### config.mk
export PLATFORM = ihp-sg13g2
export DESIGN_NAME = morse_signal_gen_flat
export DESIGN_NICKNAME = d
export VERILOG_FILES = /design/src/rtl/morse_signal_gen_if.sv /design/src/rtl/morse_signal_gen.sv /design/src/flat_wrapper.sv
export SDC_FILE = /design/constraint.sdc
export NUM_CORES = 1
export LEC_CHECK = 0
export BUFFER_PORTS_ARGS = -buffer_cell sg13g2_buf_2
export CAP_MARGIN = 0
export CORE_MARGIN = 20
export CORE_UTILIZATION = 57
export CTS_CLUSTER_DIAMETER = 50
export DETAILED_ROUTE_END_ITERATION = 8
export GPL_ROUTABILITY_DRIVEN = 1
export PLACE_DENSITY = 0.74
export SYNTH_ARGS = -nofsm -noshare
export SYNTH_HDL_FRONTEND = slang
export SYNTH_SLANG_ARGS = --single-unit
### constraint.sdc
create_clock -name clk -period 4.05 [get_ports clk]
set_clock_uncertainty 0.05 [all_clocks]
set_input_delay 1.215 -clock clk [delete_from_list [all_inputs] [get_ports clk]]
set_output_delay 1.215 -clock clk [all_outputs]
set_load 0.005 [all_outputs]
### src/rtl/morse_signal_gen_if.sv
// Signal bundle between the tick/enable source and the Morse pattern generator.
interface morse_signal_gen_if;
  logic       tick_10ms;
  logic       enable;
  logic [2:0] word_sel;
  logic       mos_code_signal;
  logic [2:0] letter_idx;
  logic       word_done;

  modport master (
    output tick_10ms, enable, word_sel,
    input  mos_code_signal, letter_idx, word_done
  );

  modport slave (
    input  tick_10ms, enable, word_sel,
    output mos_code_signal, letter_idx, word_done
  );
endinterface

### src/rtl/morse_signal_gen.sv
// Serial Morse on/off pattern for the buzzer, spelling one of eight 5-letter words repeatedly.
// Define MORSE_RELOAD_EN to re-latch word_sel at every word-gap expiry.
module morse_signal_gen #(
  parameter int unsigned DOT_TICKS = 20
) (
  input logic               clk,
  input logic               rst,
  morse_signal_gen_if.slave bus
);

  typedef enum logic [1:0] {StIdle, StMark, StSpace, StWordGap} state_e;

  localparam logic [7:0] Unit1 = 8'(DOT_TICKS);
  localparam logic [7:0] Unit3 = 8'(3 * DOT_TICKS);
  localparam logic [7:0] Unit7 = 8'(7 * DOT_TICKS);

  // Letter code, A = 0.
  function automatic logic [4:0] word_char(input logic [2:0] w, input logic [2:0] idx);
    logic [39:0] s;
    logic [7:0]  c;
    case (w)
      3'd0: s = "SHELL";
      3'd1: s = "HALLS";
      3'd2: s = "SLICK";
      3'd3: s = "TRICK";
      3'd4: s = "BOXES";
      3'd5: s = "LEAKS";
      3'd6: s = "BRICK";
      3'd7: s = "FLICK";
    endcase
    case (idx)
      3'd0:    c = s[39:32];
      3'd1:    c = s[31:24];
      3'd2:    c = s[23:16];
      3'd3:    c = s[15:8];
      default: c = s[7:0];
    endcase
    return 5'(c - 8'h41);
  endfunction

  // {length, pattern}; pattern bit 3 is the first symbol, 1 = dash.
  function automatic logic [6:0] morse_code(input logic [4:0] ch);
    case (ch)
      5'd0:    return {3'd2, 4'b0100};  // A
      5'd1:    return {3'd4, 4'b1000};  // B
      5'd2:    return {3'd4, 4'b1010};  // C
      5'd3:    return {3'd3, 4'b1000};  // D
      5'd4:    return {3'd1, 4'b0000};  // E
      5'd5:    return {3'd4, 4'b0010};  // F
      5'd6:    return {3'd3, 4'b1100};  // G
      5'd7:    return {3'd4, 4'b0000};  // H
      5'd8:    return {3'd2, 4'b0000};  // I
      5'd9:    return {3'd4, 4'b0111};  // J
      5'd10:   return {3'd3, 4'b1010};  // K
      5'd11:   return {3'd4, 4'b0100};  // L
      5'd12:   return {3'd2, 4'b1100};  // M
      5'd13:   return {3'd2, 4'b1000};  // N
      5'd14:   return {3'd3, 4'b1110};  // O
      5'd15:   return {3'd4, 4'b0110};  // P
      5'd16:   return {3'd4, 4'b1101};  // Q
      5'd17:   return {3'd3, 4'b0100};  // R
      5'd18:   return {3'd3, 4'b0000};  // S
      5'd19:   return {3'd1, 4'b1000};  // T
      5'd20:   return {3'd3, 4'b0010};  // U
      5'd21:   return {3'd4, 4'b0001};  // V
      5'd22:   return {3'd3, 4'b0110};  // W
      5'd23:   return {3'd4, 4'b1001};  // X
      5'd24:   return {3'd4, 4'b1011};  // Y
      5'd25:   return {3'd4, 4'b1100};  // Z
      default: return {3'd1, 4'b0000};
    endcase
  endfunction

  state_e     state_q, state_d;
  logic [2:0] word_q, word_d;
  logic [2:0] letter_q, letter_d;
  logic [1:0] sym_q, sym_d;
  logic [7:0] cnt_q, cnt_d;
  logic       mos_q, done_q, done_d;

  logic [6:0] code;
  logic       is_dash, last_sym, last_letter, expire;
  logic [7:0] dur;

  assign code        = morse_code(word_char(word_q, letter_q));
  assign is_dash     = code[2'd3 - sym_q];
  assign last_sym    = ({1'b0, sym_q} == code[6:4] - 3'd1);
  assign last_letter = (letter_q == 3'd4);
  assign expire      = bus.tick_10ms && (cnt_q == dur - 8'd1);

  always_comb begin
    dur = Unit1;
    unique case (state_q)
      StMark:    dur = is_dash ? Unit3 : Unit1;
      StSpace:   dur = last_sym ? Unit3 : Unit1;
      StWordGap: dur = Unit7;
      default:   dur = Unit1;
    endcase
  end

  always_comb begin
    state_d  = state_q;
    word_d   = word_q;
    letter_d = letter_q;
    sym_d    = sym_q;
    done_d   = 1'b0;
    if (!bus.enable) begin
      // Dropping enable wins over any expiry in the same cycle.
      state_d  = StIdle;
      letter_d = 3'd0;
      sym_d    = 2'd0;
    end else begin
      unique case (state_q)
        StIdle: begin
          state_d  = StMark;
          word_d   = bus.word_sel;
          letter_d = 3'd0;
          sym_d    = 2'd0;
        end
        StMark: begin
          if (expire) state_d = (last_sym && last_letter) ? StWordGap : StSpace;
        end
        StSpace: begin
          if (expire) begin
            state_d = StMark;
            if (last_sym) begin
              letter_d = letter_q + 3'd1;
              sym_d    = 2'd0;
            end else begin
              sym_d = sym_q + 2'd1;
            end
          end
        end
        StWordGap: begin
          if (expire) begin
            state_d  = StMark;
            letter_d = 3'd0;
            sym_d    = 2'd0;
            done_d   = 1'b1;
`ifdef MORSE_RELOAD_EN
            word_d   = bus.word_sel;
`else
            word_d   = word_q;
`endif
          end
        end
        default: state_d = StIdle;
      endcase
    end

    if (state_d != state_q || state_d == StIdle) begin
      cnt_d = 8'd0;
    end else if (bus.tick_10ms) begin
      cnt_d = cnt_q + 8'd1;
    end else begin
      cnt_d = cnt_q;
    end
  end

  always_ff @(posedge clk or negedge rst) begin
    if (!rst) begin
      state_q  <= StIdle;
      word_q   <= 3'd0;
      letter_q <= 3'd0;
      sym_q    <= 2'd0;
      cnt_q    <= 8'd0;
      mos_q    <= 1'b0;
      done_q   <= 1'b0;
    end else begin
      state_q  <= state_d;
      word_q   <= word_d;
      letter_q <= letter_d;
      sym_q    <= sym_d;
      cnt_q    <= cnt_d;
      mos_q    <= (state_d == StMark);
      done_q   <= done_d;
    end
  end

  assign bus.mos_code_signal = mos_q;
  assign bus.letter_idx      = letter_q;
  assign bus.word_done       = done_q;

endmodule
### src/flat_wrapper.sv
// flat-port wrapper written by rule: the top's interface ports become plain ports
module morse_signal_gen_flat 
#(
  parameter int unsigned DOT_TICKS = 20
)
  (clk, rst, bus_tick_10ms, bus_enable, bus_word_sel, bus_mos_code_signal, bus_letter_idx, bus_word_done);
  morse_signal_gen_if bus_i ();
  input logic clk;
  input logic rst;
  input wire logic [$bits(bus_i.tick_10ms)-1:0] bus_tick_10ms;
  input wire logic [$bits(bus_i.enable)-1:0] bus_enable;
  input wire logic [$bits(bus_i.word_sel)-1:0] bus_word_sel;
  output wire logic [$bits(bus_i.mos_code_signal)-1:0] bus_mos_code_signal;
  output wire logic [$bits(bus_i.letter_idx)-1:0] bus_letter_idx;
  output wire logic [$bits(bus_i.word_done)-1:0] bus_word_done;
  assign bus_i.tick_10ms = bus_tick_10ms;
  assign bus_i.enable = bus_enable;
  assign bus_i.word_sel = bus_word_sel;
  assign bus_mos_code_signal = bus_i.mos_code_signal;
  assign bus_letter_idx = bus_i.letter_idx;
  assign bus_word_done = bus_i.word_done;
  morse_signal_gen #(.DOT_TICKS(DOT_TICKS)) u_core (.clk(clk), .rst(rst), .bus(bus_i));
endmodule
Word level (Yosys, flattened, before mapping)
Memory sizes are Yosys's and may differ from the RTL's.
Cells that the tools add are included.
{"block": "word_totals", "output_inout_bits": 5, "mem_count": 2, "rom_bits": 408, "ff_bits": 20}
{"block": "op_classes", "n_reduce_logical": 11, "magnitude_cmp": 1, "add_sub_neg": 7, "eq_ne": 15, "mux": 26}
{"name": "(no name shown)", "words": 32, "word_bits": 7, "rd": 1, "rd_ports_with_merged_regs": 0, "write_ports": 0, "line_no": "morse_signal_gen.sv:43", "text": "case (ch)"}
{"name": "(no name shown)", "words": 8, "word_bits": 23, "rd": 1, "rd_ports_with_merged_regs": 0, "write_ports": 0, "line_no": "morse_signal_gen.sv:21", "text": "case (w)"}
{"operator": "8-bit one-hot mux with 3 select lines", "count": 1}
{"operator": "5-bit one-hot mux with 4 select lines", "count": 1}
{"operator": "8-bit 2-to-1 mux", "count": 2}
{"operator": "2-bit 2-to-1 mux", "count": 7}
{"operator": "3-bit 2-to-1 mux", "count": 4}
{"operator": "6-bit 2-to-1 mux", "count": 2}
{"operator": "2-bit one-hot mux with 3 select lines", "count": 2}
{"operator": "3-bit by 2-bit inequality test with 1-bit output (second input constant)", "count": 3}
{"operator": "3-bit one-hot mux with 3 select lines", "count": 1}
{"operator": "8-bit by 1-bit adder with 8-bit output (second input constant)", "count": 1}
{"operator": "8-bit == test", "count": 1}
{"operator": "8-bit by 1-bit subtractor with 8-bit output (second input constant)", "count": 1}
{"operator": "3-bit by 2-bit == test with 1-bit output (second input constant)", "count": 2}
{"operator": "1-bit 2-to-1 mux", "count": 5}
{"operator": "5-bit by 1-bit subtractor with 5-bit output (second input constant)", "count": 1}
{"operator": "2-bit by 1-bit == test with 1-bit output (second input constant)", "count": 2}
{"operator": "2-bit == test (second input constant)", "count": 2}
{"operator": "2-bit logical NOT", "count": 2}
{"operator": "2-bit by 4-bit < comparator with 1-bit output (second input constant)", "count": 1}
{"operator": "4-bit by 1-bit inequality test with 1-bit output (second input constant)", "count": 1}
{"operator": "4-bit AND reduction", "count": 1}
{"operator": "3-bit by 1-bit adder with 3-bit output (second input constant)", "count": 1}
{"operator": "2-bit by 3-bit == test with 1-bit output", "count": 1}
{"operator": "3-bit by 1-bit == test with 1-bit output (second input constant)", "count": 1}
{"operator": "other kinds (13)", "count": 14}

Longest topological paths before layout
Gate-level depths: netlist (run 1).
An unclocked memory read counts as a cell.
{"block": "logic_depth", "word_depth": 17, "mapped_depth": 12}

Worst setup path before layout (run 1)
Ideal clock, no wire load.
{"block": "synth_path", "path_type": "input-to-reg", "start": "input port bus_tick_10ms", "end": "register u_core.letter_q[2] (netlist: u_core.bus.letter_idx[2])", "setup_slack_ps": 1847, "t_arrival_ps": 2029, "n_path_buf": 1, "path_stages": 8, "cell_sequence": "nand3_1 nor3_1 nand2_1 buf_2 nor4_1 nand3b_1 a21o_1 a21oi_1"}
{"block": "synth_between", "elab_chain_cells": 3, "word_cells_on_any_way": 4}
{"element": "from (decl)", "line_no": "flat_wrapper.sv:10", "text": "input wire logic [$bits(bus_i.tick_10ms)-1:0] bus_tick_10ms;"}
{"element": "1-bit logical AND *", "line_no": "morse_signal_gen.sv:89", "text": "assign expire = bus.tick_10ms && (cnt_q == dur - 8'd1);"}
{"element": "3-bit by 2-bit inequality test with 1-bit output (no source line)"}
{"element": "4-bit AND reduction (no source line) *"}
{"element": "to (signal assigned)", "line_no": "morse_signal_gen.sv:172", "text": "letter_q <= letter_d;"}
{"element": "to (decl)", "line_no": "morse_signal_gen.sv:76", "text": "logic [2:0] letter_q, letter_d;"}
Every way passes the cells marked *; elsewhere a longest branch is shown, timed or not.
A chain may end at the register's enable or synchronous reset.

Worst setup path in the final report (run 1)
{"block": "layout_path", "start": "input port bus_tick_10ms", "end": "register u_core.letter_q[1] (netlist: u_core.bus.letter_idx[1])"}
Same word-level chain as after synthesis.

==> summary.txt, run 1 <==
Floorplanning
  • Row cnt: 19
  • Area of the core: 5520 um^2
  • Initial Util: 61.6%
  • Die Ht: 117 um
  • I/O pins: 12
  • Die span in x: 117 um
  • Tap Cells: 0
  • Die area: 13700 um^2

Global route
  • Global-route usage over all layers: 6.38%
  • Global route hottest layer: Metal2
  • Number of global-route vias before repair: 1761
  • Antenna violations before repair: 0
  • Largest net degree at the start of global routing: 9
  • Metal2 GRT Util: 16.1%
  • First-pass GRT wire length: 10300 um
  • Routing usage on Metal4: 0%
  • Grt total ovfl: 0
  • GRT Metal3 Usage: 10.2%

Place
  • IO buf count: 11
  • RePlAce Congestion: 0.463
  • Post-Place Cell Area: 3370 um^2
  • Placed instance count: 262
  • Dpl hpwl: 4880 um

Yosys
  • Post-synth top area share: 28.8%
  • Seq/Total Area, Yosys: 28.8%
  • Top_reg_cell synth: dfrbpq_1
  • Syn_nets: 250
  • Xor/xnor share of the synthesized area: 4.27%
  • Syn Area/Cell: 14.0 um^2
  • Synth cell types: 38
  • Mux contribution to synthesized area: 2.72%
  • Simple-Gate Fraction of Synth Area: 35.9%
  • Largest family of logic cells by synthesized area: simple AND/OR/NAND/NOR gates
  • Synth Register Bits: 20
  • Post-synth top area cell: dfrbpq_1
  • Synthesized area: 3400 um^2
  • Ys Warns: 1
  • Post-synthesis compound-gate area fraction: 17.2%
  • Cells after Synth: 243
  • Ranking of synthesized cells by area: dfrbpq_1, nor3_1, o21ai_1

Critical path
  • Critical path endpoint category: register
  • Worst path max stage delay: 190 ps
  • Worst-path cell chain: buf_2, nand3_1, nor3_1, nand2_1, buf_1, a21oi_2, buf_1, o21ai_1, a221oi_1
  • Crit path arrival time: 2400 ps
  • Startpoint types: primary input
  • Crit path required time: 4040 ps
  • CP max FO: 8
  • Setup Crit Path Kind: primary input to register
  • CP most frequent cell: buf_1
  • Slowest cell on the critical path: buf_1

CTS
  • PostCTS Resize Cnt: 0
  • Clock root cell: buf_4
  • Clock latency on the worst-skew pair: 180 ps
  • Cts hold-fix bufs: 0
  • Post-CTS setup buffer count: 0
  • CTS sink cnt: 20
  • CTS tree: done
  • H-tree levels: 2
  • Total CTS buffers: 5
  • CTS clk-pin slew, worst paths: 40 ps
  • Longest Clk Path Bufs: 2

STA
  • Max-fanout violation count: 0
  • Max transition margin: 88.4%
  • Setup TNS Final: 0 ps
  • RSZ-0062 raised after global routing: false
  • FMAX: 416 MHz
  • Worst Tran Pin Value: 291 ps
  • Final Max Tran Viols: 0
  • Fin. Hold Viols: 0
  • Min cycle time layout: 2400 ps
  • Fin crit share: 59.4%
  • Count of final setup violators: 0

Final layout
  • Fill cells: 310
  • Multi-input logic area: 2040 um^2
  • Final nets: 276
  • Highest-count cells in the layout ignoring fill and taps: buf_1, nand2_1, dfrbpq_1
  • Finished Cell Area: 3440 um^2
  • Share of cells above drive strength 1: 11.2%
  • Final cell count without fillers: 267
  • Area grow syn2layout: 1.12%
  • Commonest non-fill, non-tap cell in the layout: buf_1
  • # diodes: 0
  • Reg area: 980 um^2

Drt
  • Metal3 wire len: 2730 um
  • WL per Instance: 23.3 um
  • Final ANT Viol Nets: 0
  • Routed Wire Length: 6210 um
  • DR vias: 1818
  • Metal4 Routed Length: 271 um
  • DRC: 0
  • DRT iter0 DRCs: 106
  • WL Metal2: 3190 um
  • Drt first pass iters: 4
  • Vias per cell: 6.81

Run status
  • Run status: complete, no violations

Pwr
  • Power per cell area: 129 nW/um^2
  • Max VDD drop: 0.00112 V
  • Static Leak: 141 nW

Run
  • Max_cap viols: 0

Worst hold path
  • Hold/Removal Path Class: register to register
-- cells in the mapped netlist, drive strengths merged, types with 7 or more instances --
cell type	instances
dfrbpq	20
nand2	20
nor3	18
buf	17
nor2	17
o21ai	17
a21oi	13
and2	12
nor4	12
inv	11
nand2b	10
a21o	9
a221oi	8
nor2b	8
xnor2	8
nand3	7
-- area by class of cell --
| type | count | area share, % |
|---|---|---|
| Timing Repair Buffer | 36 | 8.18 |
| Multi-Input combinational cell | 195 | 59.4 |
| Sequential cell | 20 | 28.5 |
| Inverter | 11 | 1.85 |
| Clock buffer | 5 | 2.11 |
-- kinds of logic (layout without fill, tap and decap cells) --
kind of cell,after synthesis,count (layout)
and+or+nand+nor,127,127
DFF,20,20
AOI/OAI and AO/OA,53,53
muxes,5,5
xor gates and xnor gates,10,10
buffers and inverters,28,52
-- through the flow --
step / setup slack [ps] / power (mW) / util, % / hold slack [ps]
after floorplan: 1850 / 0.357 / - / 277
after global placement: 1550 / 0.360 / 61.0 / 307
after detailed placement: 1480 / 0.360 / 61.0 / 301
after CTS: 1680 / 0.446 / 62.3 / 315
after global routing: 1450 / 0.463 / 62.3 / 333
final: 1650 / 0.445 / 62.3 / 308
-- final timing paths --
kind                                               start                  endpoint  slack [ps]  cells past startpoint
worst max register to register  u_core.bus.letter_idx[1]           u_core.cnt_q[4]        1690                     12
max in group asynchronous                            rst          u_core.word_q[0]        2240                      3
worst min register to register           u_core.cnt_q[0]           u_core.cnt_q[0]         310                      2
worst max-delay path                       bus_tick_10ms  u_core.bus.letter_idx[1]        1650                      9
min in group asynchronous                            rst           u_core.sym_q[0]        1200                      1
worst min-delay path                     u_core.cnt_q[0]           u_core.cnt_q[0]         310                      2
-- worst max-delay path: cells and delay by family --
kind                   cells  cell delay (ps)
AOI/OAI and AO/OA          3              370
buffers and inverters      3              400
and+or+nand+nor            3              410
-- routing by layer --
metal / up-vias / part of all wire (%)
Metal4: 3 / 4.4
Metal5: - / 0.31
Metal1: 927 / -
Metal2: 821 / 51
Metal3: 67 / 44
-- power breakdown --
group / internal (mW) / switching [mW]
clock: 0.0453 / 0.0409
combinational: 0.0353 / 0.0458
sequential: 0.272 / 0.00498
-- registers in the layout, indices dropped and copies added, names as in the netlist --
name	flops
u_core.bus.mos_code_signal	1
u_core.bus.word_done	1
u_core.bus.letter_idx	3
u_core.word_q	3
u_core.state_q	2
u_core.sym_q	2
u_core.cnt_q	8
(Power assumes the default switching activity.)
==> run 2: changes to the inputs <==
- ABC_AREA: not set -> 1
- CORE_UTILIZATION: 57 -> 55
- PLACE_DENSITY: 0.74 -> 0.75
- clock period: 4.05 -> 2.2 ns (I/O delays scaled with it)
==> run 2 against run 1 <==
  * The run now ends with negative setup slack unresolved
  * Count of clock-buffer cells in the layout unchanged
  * First-iteration DRC count down 42%
  * Sequential cell count is the same
  * Global-route usage is 0.68 points lower
  * Utilization rose by 9.4 points
  * Worst setup slack lost 1700 ps
  * Synthesized cell count increased by 3.3%
  * Sequential power up 87%
  * Die area down 6.4%
  * Register-to-register slack got worse by 1700 ps
  * Combinational power rose to 2.9 times the previous value
  * Highest routed layer is now Metal4
==> summary.txt, run 2 <==
Final layout
  • Fill cells: 257
  • Reg with most FFs: u_core.cnt_q
  • Highest-count cells in the layout ignoring fill and taps: nand2_1, nand2_2, buf_1
  • Max FFs per register: 8
  • # diodes: 0
  • Reg area: 991 um^2
  • Commonest non-fill, non-tap cell in the layout: nand2_1
  • Finished Cell Area: 3560 um^2
  • Multi-input logic area: 1940 um^2
  • Share of cells above drive strength 1: 32.2%
  • Area grow syn2layout: 20.3%
  • Final nets: 310

Yosys
  • Cells after Synth: 251
  • Synth Register Bits: 20
  • Synth top cells by count: nand2_1, nand3_1, nor2_1
  • Seq/Total Area, Yosys: 33.1%
  • Post-synth top area cell: dfrbpq_1
  • Ranking of synthesized cells by area: dfrbpq_1, nand2_1, nand3_1
  • Top_reg_cell synth: dfrbpq_1
  • Post-synth top area share: 33.1%
  • Most frequent cell after synthesis: nand2_1
  • Syn Area/Cell: 11.8 um^2
  • Syn_nets: 258
  • Synth cell types: 23
  • Ys Warns: 1
  • Synthesized area: 2960 um^2

CTS
  • Clock root cell: buf_4
  • Longest Clk Path Bufs: 2
  • H-tree levels: 2
  • CTS clk-pin slew, worst paths: 40 ps
  • Cts hold-fix bufs: 0
  • Total CTS buffers: 5
  • Clock latency on the worst-skew pair: 180 ps
  • CTS tree: done
  • CTS sink cnt: 20

Floorplanning
  • Tap Cells: 0
  • Die area: 12900 um^2
  • Die Ht: 113 um
  • Row cnt: 18
  • Area of the core: 4960 um^2
  • Initial Util: 59.7%
  • Die span in x: 113 um
  • I/O pins: 12

Critical path
  • Startpoint types: register
  • Setup Crit Path Kind: register to register
  • Crit path required time: 2210 ps
  • CP max FO: 8
  • Crit path arrival time: 2260 ps
  • Critical path endpoint category: register

STA
  • Worst Tran Pin Value: 261 ps
  • Min cycle time layout: 2250 ps
  • Max transition margin: 89.6%
  • Setup TNS Final: -426 ps
  • Count of final setup violators: 12
  • Fin. Hold Viols: 0
  • Fin crit share: 102%
  • Setup ws final: -47.4 ps
  • FMAX: 445 MHz
  • RSZ-0062 raised after global routing: true
  • Max-fanout violation count: 0
  • Final Max Tran Viols: 0

Drt
  • DRC: 0
  • Routed Wire Length: 5630 um
  • WL per Instance: 18.7 um
  • Vias per cell: 5.66
  • DR vias: 1703
  • Final ANT Viol Nets: 0
  • DRT iter0 DRCs: 62
  • Drt first pass iters: 4

Global route
  • First-pass GRT wire length: 8390 um
  • Antenna violations before repair: 0
  • Grt total ovfl: 0
  • Global-route usage over all layers: 5.70%
  • Largest net degree at the start of global routing: 9
  • Number of global-route vias before repair: 1577

Run status
  • Run status: finished with violations
  • Failing checks: negative setup slack

Place
  • Post-Place Cell Area: 3100 um^2
  • Dpl hpwl: 3870 um
  • IO buf count: 11
  • RePlAce Congestion: 0.498

Pwr
  • Power per cell area: 255 nW/um^2
  • Static Leak: 105 nW
  • Final Power: 910 uW
  • Max VDD drop: 0.00384 V

Run
  • Max_cap viols: 0

Worst hold path
  • Hold/Removal Path Class: register to register
==> run 2: changes by cell type after synthesis, sizes merged, moves of 11 or more <==
cell and change:
buf -15, nand3 +16, nand2 +66, nor3 -12, nor4 -11, inv +14
==> run 2: power by group <==
group / switching, mW / internal (mW)
Clock: 0.0726 / 0.0833
Combinational: 0.137 / 0.0989
Sequential: 0.0118 / 0.507
Total: 0.221 / 0.689
==> run 2: logic make-up (layout without fill, tap and decap cells) <==
logic type                count (synthesis)  count (layout)  synth area share (%)
AOI/OAI and AO/OA                        29              29                  9.00
xor gates and xnor gates                  7               7                  3.43
buffers and inverters                    27              77                  6.98
DFF                                      20              20                  33.1
and+or+nand+nor                         168             168                  47.5
==> run 2: layout make-up <==
class | count | share of cell area [%]
Sequential cell | 20 | 27.8
Timing Repair Buffer | 47 | 11.0
Clock buffer | 5 | 2.04
Inverter | 25 | 4.58
Multi-Input combinational cell | 204 | 54.5
==> run 2: path summary, 6_finish.rpt <==
| kind | start | end | slack [ps] | cells after the start |
|---|---|---|---|---|
| setup / recovery | u_core.word_q[1] | u_core.cnt_q[1] | -50 | 24 |
| hold / removal | u_core.bus.letter_idx[1] | u_core.bus.letter_idx[1] | 310 | 2 |
| setup reg to reg | u_core.word_q[1] | u_core.cnt_q[1] | -50 | 24 |
| hold reg to reg | u_core.bus.letter_idx[1] | u_core.bus.letter_idx[1] | 310 | 2 |
| max in group asynchronous | rst | u_core.sym_q[0] | 1170 | 2 |
| min in group asynchronous | rst | u_core.cnt_q[2] | 640 | 1 |
==> run 2: what timing repair did <==
| item | in CTS | in global routing |
|---|---|---|
| setup endpoints to repair | 4 | 17 |
| resized for setup | 1 | 53 |
| setup buffers | 0 | 24 |
| pin swaps | 0 | 26 |
==> run 2: per-layer routing <==
| layer | global-route usage [%] | wire length, um |
|---|---|---|
| Metal5 | 0 | 0 |
| Metal2 | 13.5 | 2840 |
| Metal3 | 9.73 | 2490 |
| Metal4 | 0 | 299 |
==> run 2: metrics by stage <==
step / cells / util [%] / hold slack (ps) / setup slack, ps
6_report: 301 / 71.8 / 305 / -47.4
5_1_grt: 301 / 71.8 / 316 / -266
4_1_cts: 277 / 64.0 / 306 / 10.6
3_5_place_dp: 272 / 62.5 / 296 / 5.29
3_3_place_gp: 272 / 62.5 / 289 / -1.64
2_1_floorplan: 251 / - / 258 / 269
==> run 2: critical path, cell delays in order, from the launching register on <==
cell,delay [ps]
dfrbpq_2,220
buf_1,90
buf_1,70
nand3_1,60
nand2_1,90
nand2_2,50
nand2_2,50
nor2b_2,100
inv_2,60
nand2_2,50
nor2_2,30
nor2_2,50
nand3_1,130
nand3_1,100
nand3_1,100
nand3_1,60
buf_4,100
nand3_1,110
nand2_1,70
nand2_1,60
nor2_1,60
nand3_1,100
nand3_1,70
nand2_2,110
nor2b_1,80
==> run 3: changes to the inputs <==
- CORE_UTILIZATION: 55 -> 45
- PLACE_DENSITY: 0.75 -> 0.63
==> run 3 against run 2 <==
  * The flow now finishes without violations
  * Design area shrank 1.1%
  * Maximum frequency grew 4.9%
  * Sequential power is essentially flat
  * Sequential share of layout area grew 0.30 points
  * Register-to-register slack gained 100 ps
  * Non-clock buffer count grew 10
  * Largest cell class unchanged
  * Die area grew 14%
  * Combinational power shrank 11%
==> summary.txt, run 3 (same netlist as run 2, synthesis figures left out) <==
Floorplanning
  • I/O pins: 12
  • Initial Util: 48.6%
  • Row cnt: 20
  • Die Ht: 121 um
  • Area of the core: 6100 um^2
  • Die span in x: 121 um
  • Die area: 14700 um^2
  • Tap Cells: 0

CTS
  • CTS sink cnt: 20
  • Total CTS buffers: 5
  • CTS tree: done
  • CTS clk-pin slew, worst paths: 40 ps
  • Clock root cell: buf_4
  • Longest Clk Path Bufs: 2
  • H-tree levels: 2
  • Clock latency on the worst-skew pair: 190 ps

Run status
  • Run status: complete, no violations

Worst hold path
  • Hold Crit Start: u_core.sym_q[0]
  • Hold Crit Depth: 2
  • Hold/Removal Path Class: register to register
  • Hold Path Sink: u_core.sym_q[0]

STA
  • Count of final setup violators: 0
  • FMAX: 467 MHz
  • Max transition margin: 89.4%
  • Max-fanout violation count: 0
  • Setup ws final: 57.2 ps
  • RSZ-0062 raised after global routing: true
  • Fin. Hold Viols: 0
  • Fin crit share: 97.4%
  • Worst Tran Pin Value: 267 ps
  • Min cycle time layout: 2140 ps
  • Final Max Tran Viols: 0
  • Setup TNS Final: 0 ps

Global route
  • Number of global-route vias before repair: 1661
  • First-pass GRT wire length: 8700 um
  • Grt total ovfl: 0
  • Largest net degree at the start of global routing: 9
  • Antenna violations before repair: 0
  • Global-route usage over all layers: 5.16%

Final layout
  • Reg with most FFs: u_core.cnt_q
  • Share of cells above drive strength 1: 21.2%
  • Final nets: 320
  • Highest-count cells in the layout ignoring fill and taps: nand2_1, buf_1, nand3_1
  • Fill cells: 363
  • Final core occ: 57.8%
  • # diodes: 0
  • Commonest non-fill, non-tap cell in the layout: nand2_1
  • Area grow syn2layout: 19.0%
  • Max FFs per register: 8

Pwr
  • Power per cell area: 253 nW/um^2
  • Final Power: 891 uW
  • Max VDD drop: 0.0129 V
  • Static Leak: 176 nW

Drt
  • Routed Wire Length: 5120 um
  • Metal3 wire len: 2510 um
  • Final ANT Viol Nets: 0
  • DRC: 0
  • Metal4 Routed Length: 62 um
  • Vias per cell: 5.43
  • DR vias: 1688
  • WL per Instance: 16.5 um
  • DRT iter0 DRCs: 38
  • Drt first pass iters: 4
  • WL Metal2: 2540 um

Critical path
  • Reg2reg start: u_core.word_q[0]
  • R2R Path End: u_core.cnt_q[7]
  • R2r setup slk: 60 ps
  • Worst-case reg-to-reg path depth: 26
  • Critical path endpoint category: register
  • Startpoint types: register
  • Crit path arrival time: 2170 ps
  • Crit path required time: 2230 ps
  • Setup Crit Path Kind: register to register
  • CP max FO: 8

Place
  • RePlAce Congestion: 0.473
  • IO buf count: 11
  • Dpl hpwl: 4100 um
  • Setup slack at placement: 5.88 ps

Run
  • Max_cap viols: 0
[run 3: cell types whose count changed in the layout (fill, tap and decap cells not counted), sizes merged]
cell  previous run  this run
buf             52        62
[run 3: layer usage]
| metal | GRT usage, % | part of all wire, % | vias up |
|---|---|---|---|
| Metal1 | - | - | 943 |
| Metal2 | 11.5 | 50 | 721 |
| Metal3 | 9.37 | 49 | 24 |
| Metal4 | 0 | 1.2 | 0 |
| Metal5 | 0 | 0 | - |
[run 3: layout make-up]
class	count	area, um^2	area share [%]
multi-input cells	204	1840	52.3
repair buffers	57	459	13.0
inverters	25	160	4.53
clock buffers	5	72.6	2.06
flip-flops and latches	20	991	28.1
[run 3: worst max-delay path, stage by stage (launching register included)]
cell and delay, ps:
dfrbpq_2 240, buf_8 100, nand2_2 70, nand2_1 50, inv_1 40, nand2_1 40
nand2_2 50, nor2b_2 80, inv_2 50, nand2_1 50, nor2_1 40, nor2_1 60
nand3_1 110, nand2_1 60, nand2_2 50, nand2_1 50, nand2_2 50, nand3_1 50
buf_4 100, buf_1 80, nand4_1 90, nand2_1 60, nand2_2 80, a21oi_2 80
nand3_1 100, nand2_2 100, nor2b_1 50
[run 3: where the power goes]
| part | switching, mW | total (mW) | internal (mW) |
|---|---|---|---|
| Clock | 0.0804 | 0.164 | 0.0835 |
| Sequential | 0.0123 | 0.519 | 0.506 |
| Combinational | 0.116 | 0.209 | 0.0924 |
| Total | 0.209 | 0.891 | 0.682 |
[run 3: what timing repair did]
item	in CTS	in global routing
resized for setup	0	23
hold buffers	0	0
endpoints found under the hold margin	0	0
setup endpoints to repair	0	17
setup buffers	0	10
[run 3: per-stage QoR]
step / hold slack (ps) / area (um^2) / std cells
finish: 291 / 3530 / 311
CTS: 296 / 3360 / 302
floorplan: 258 / 2960 / 251
global placement: 288 / 3280 / 297
detailed placement: 284 / 3280 / 297
global route: 317 / 3530 / 311
[run 3: worst max-delay path by stage]
stage / from / end / slack (ps) / depth (start not counted)
floorplan: u_core.word_q[1] / u_core.cnt_q[0] / 270 / 21
global placement: u_core.word_q[0] / u_core.cnt_q[0] / -20 / 22
detailed placement: u_core.word_q[0] / u_core.cnt_q[1] / 6 / 21
CTS: u_core.word_q[0] / u_core.cnt_q[1] / 2 / 21
global route: u_core.word_q[0] / u_core.cnt_q[1] / -170 / 26
finish: u_core.word_q[0] / u_core.cnt_q[7] / 60 / 26
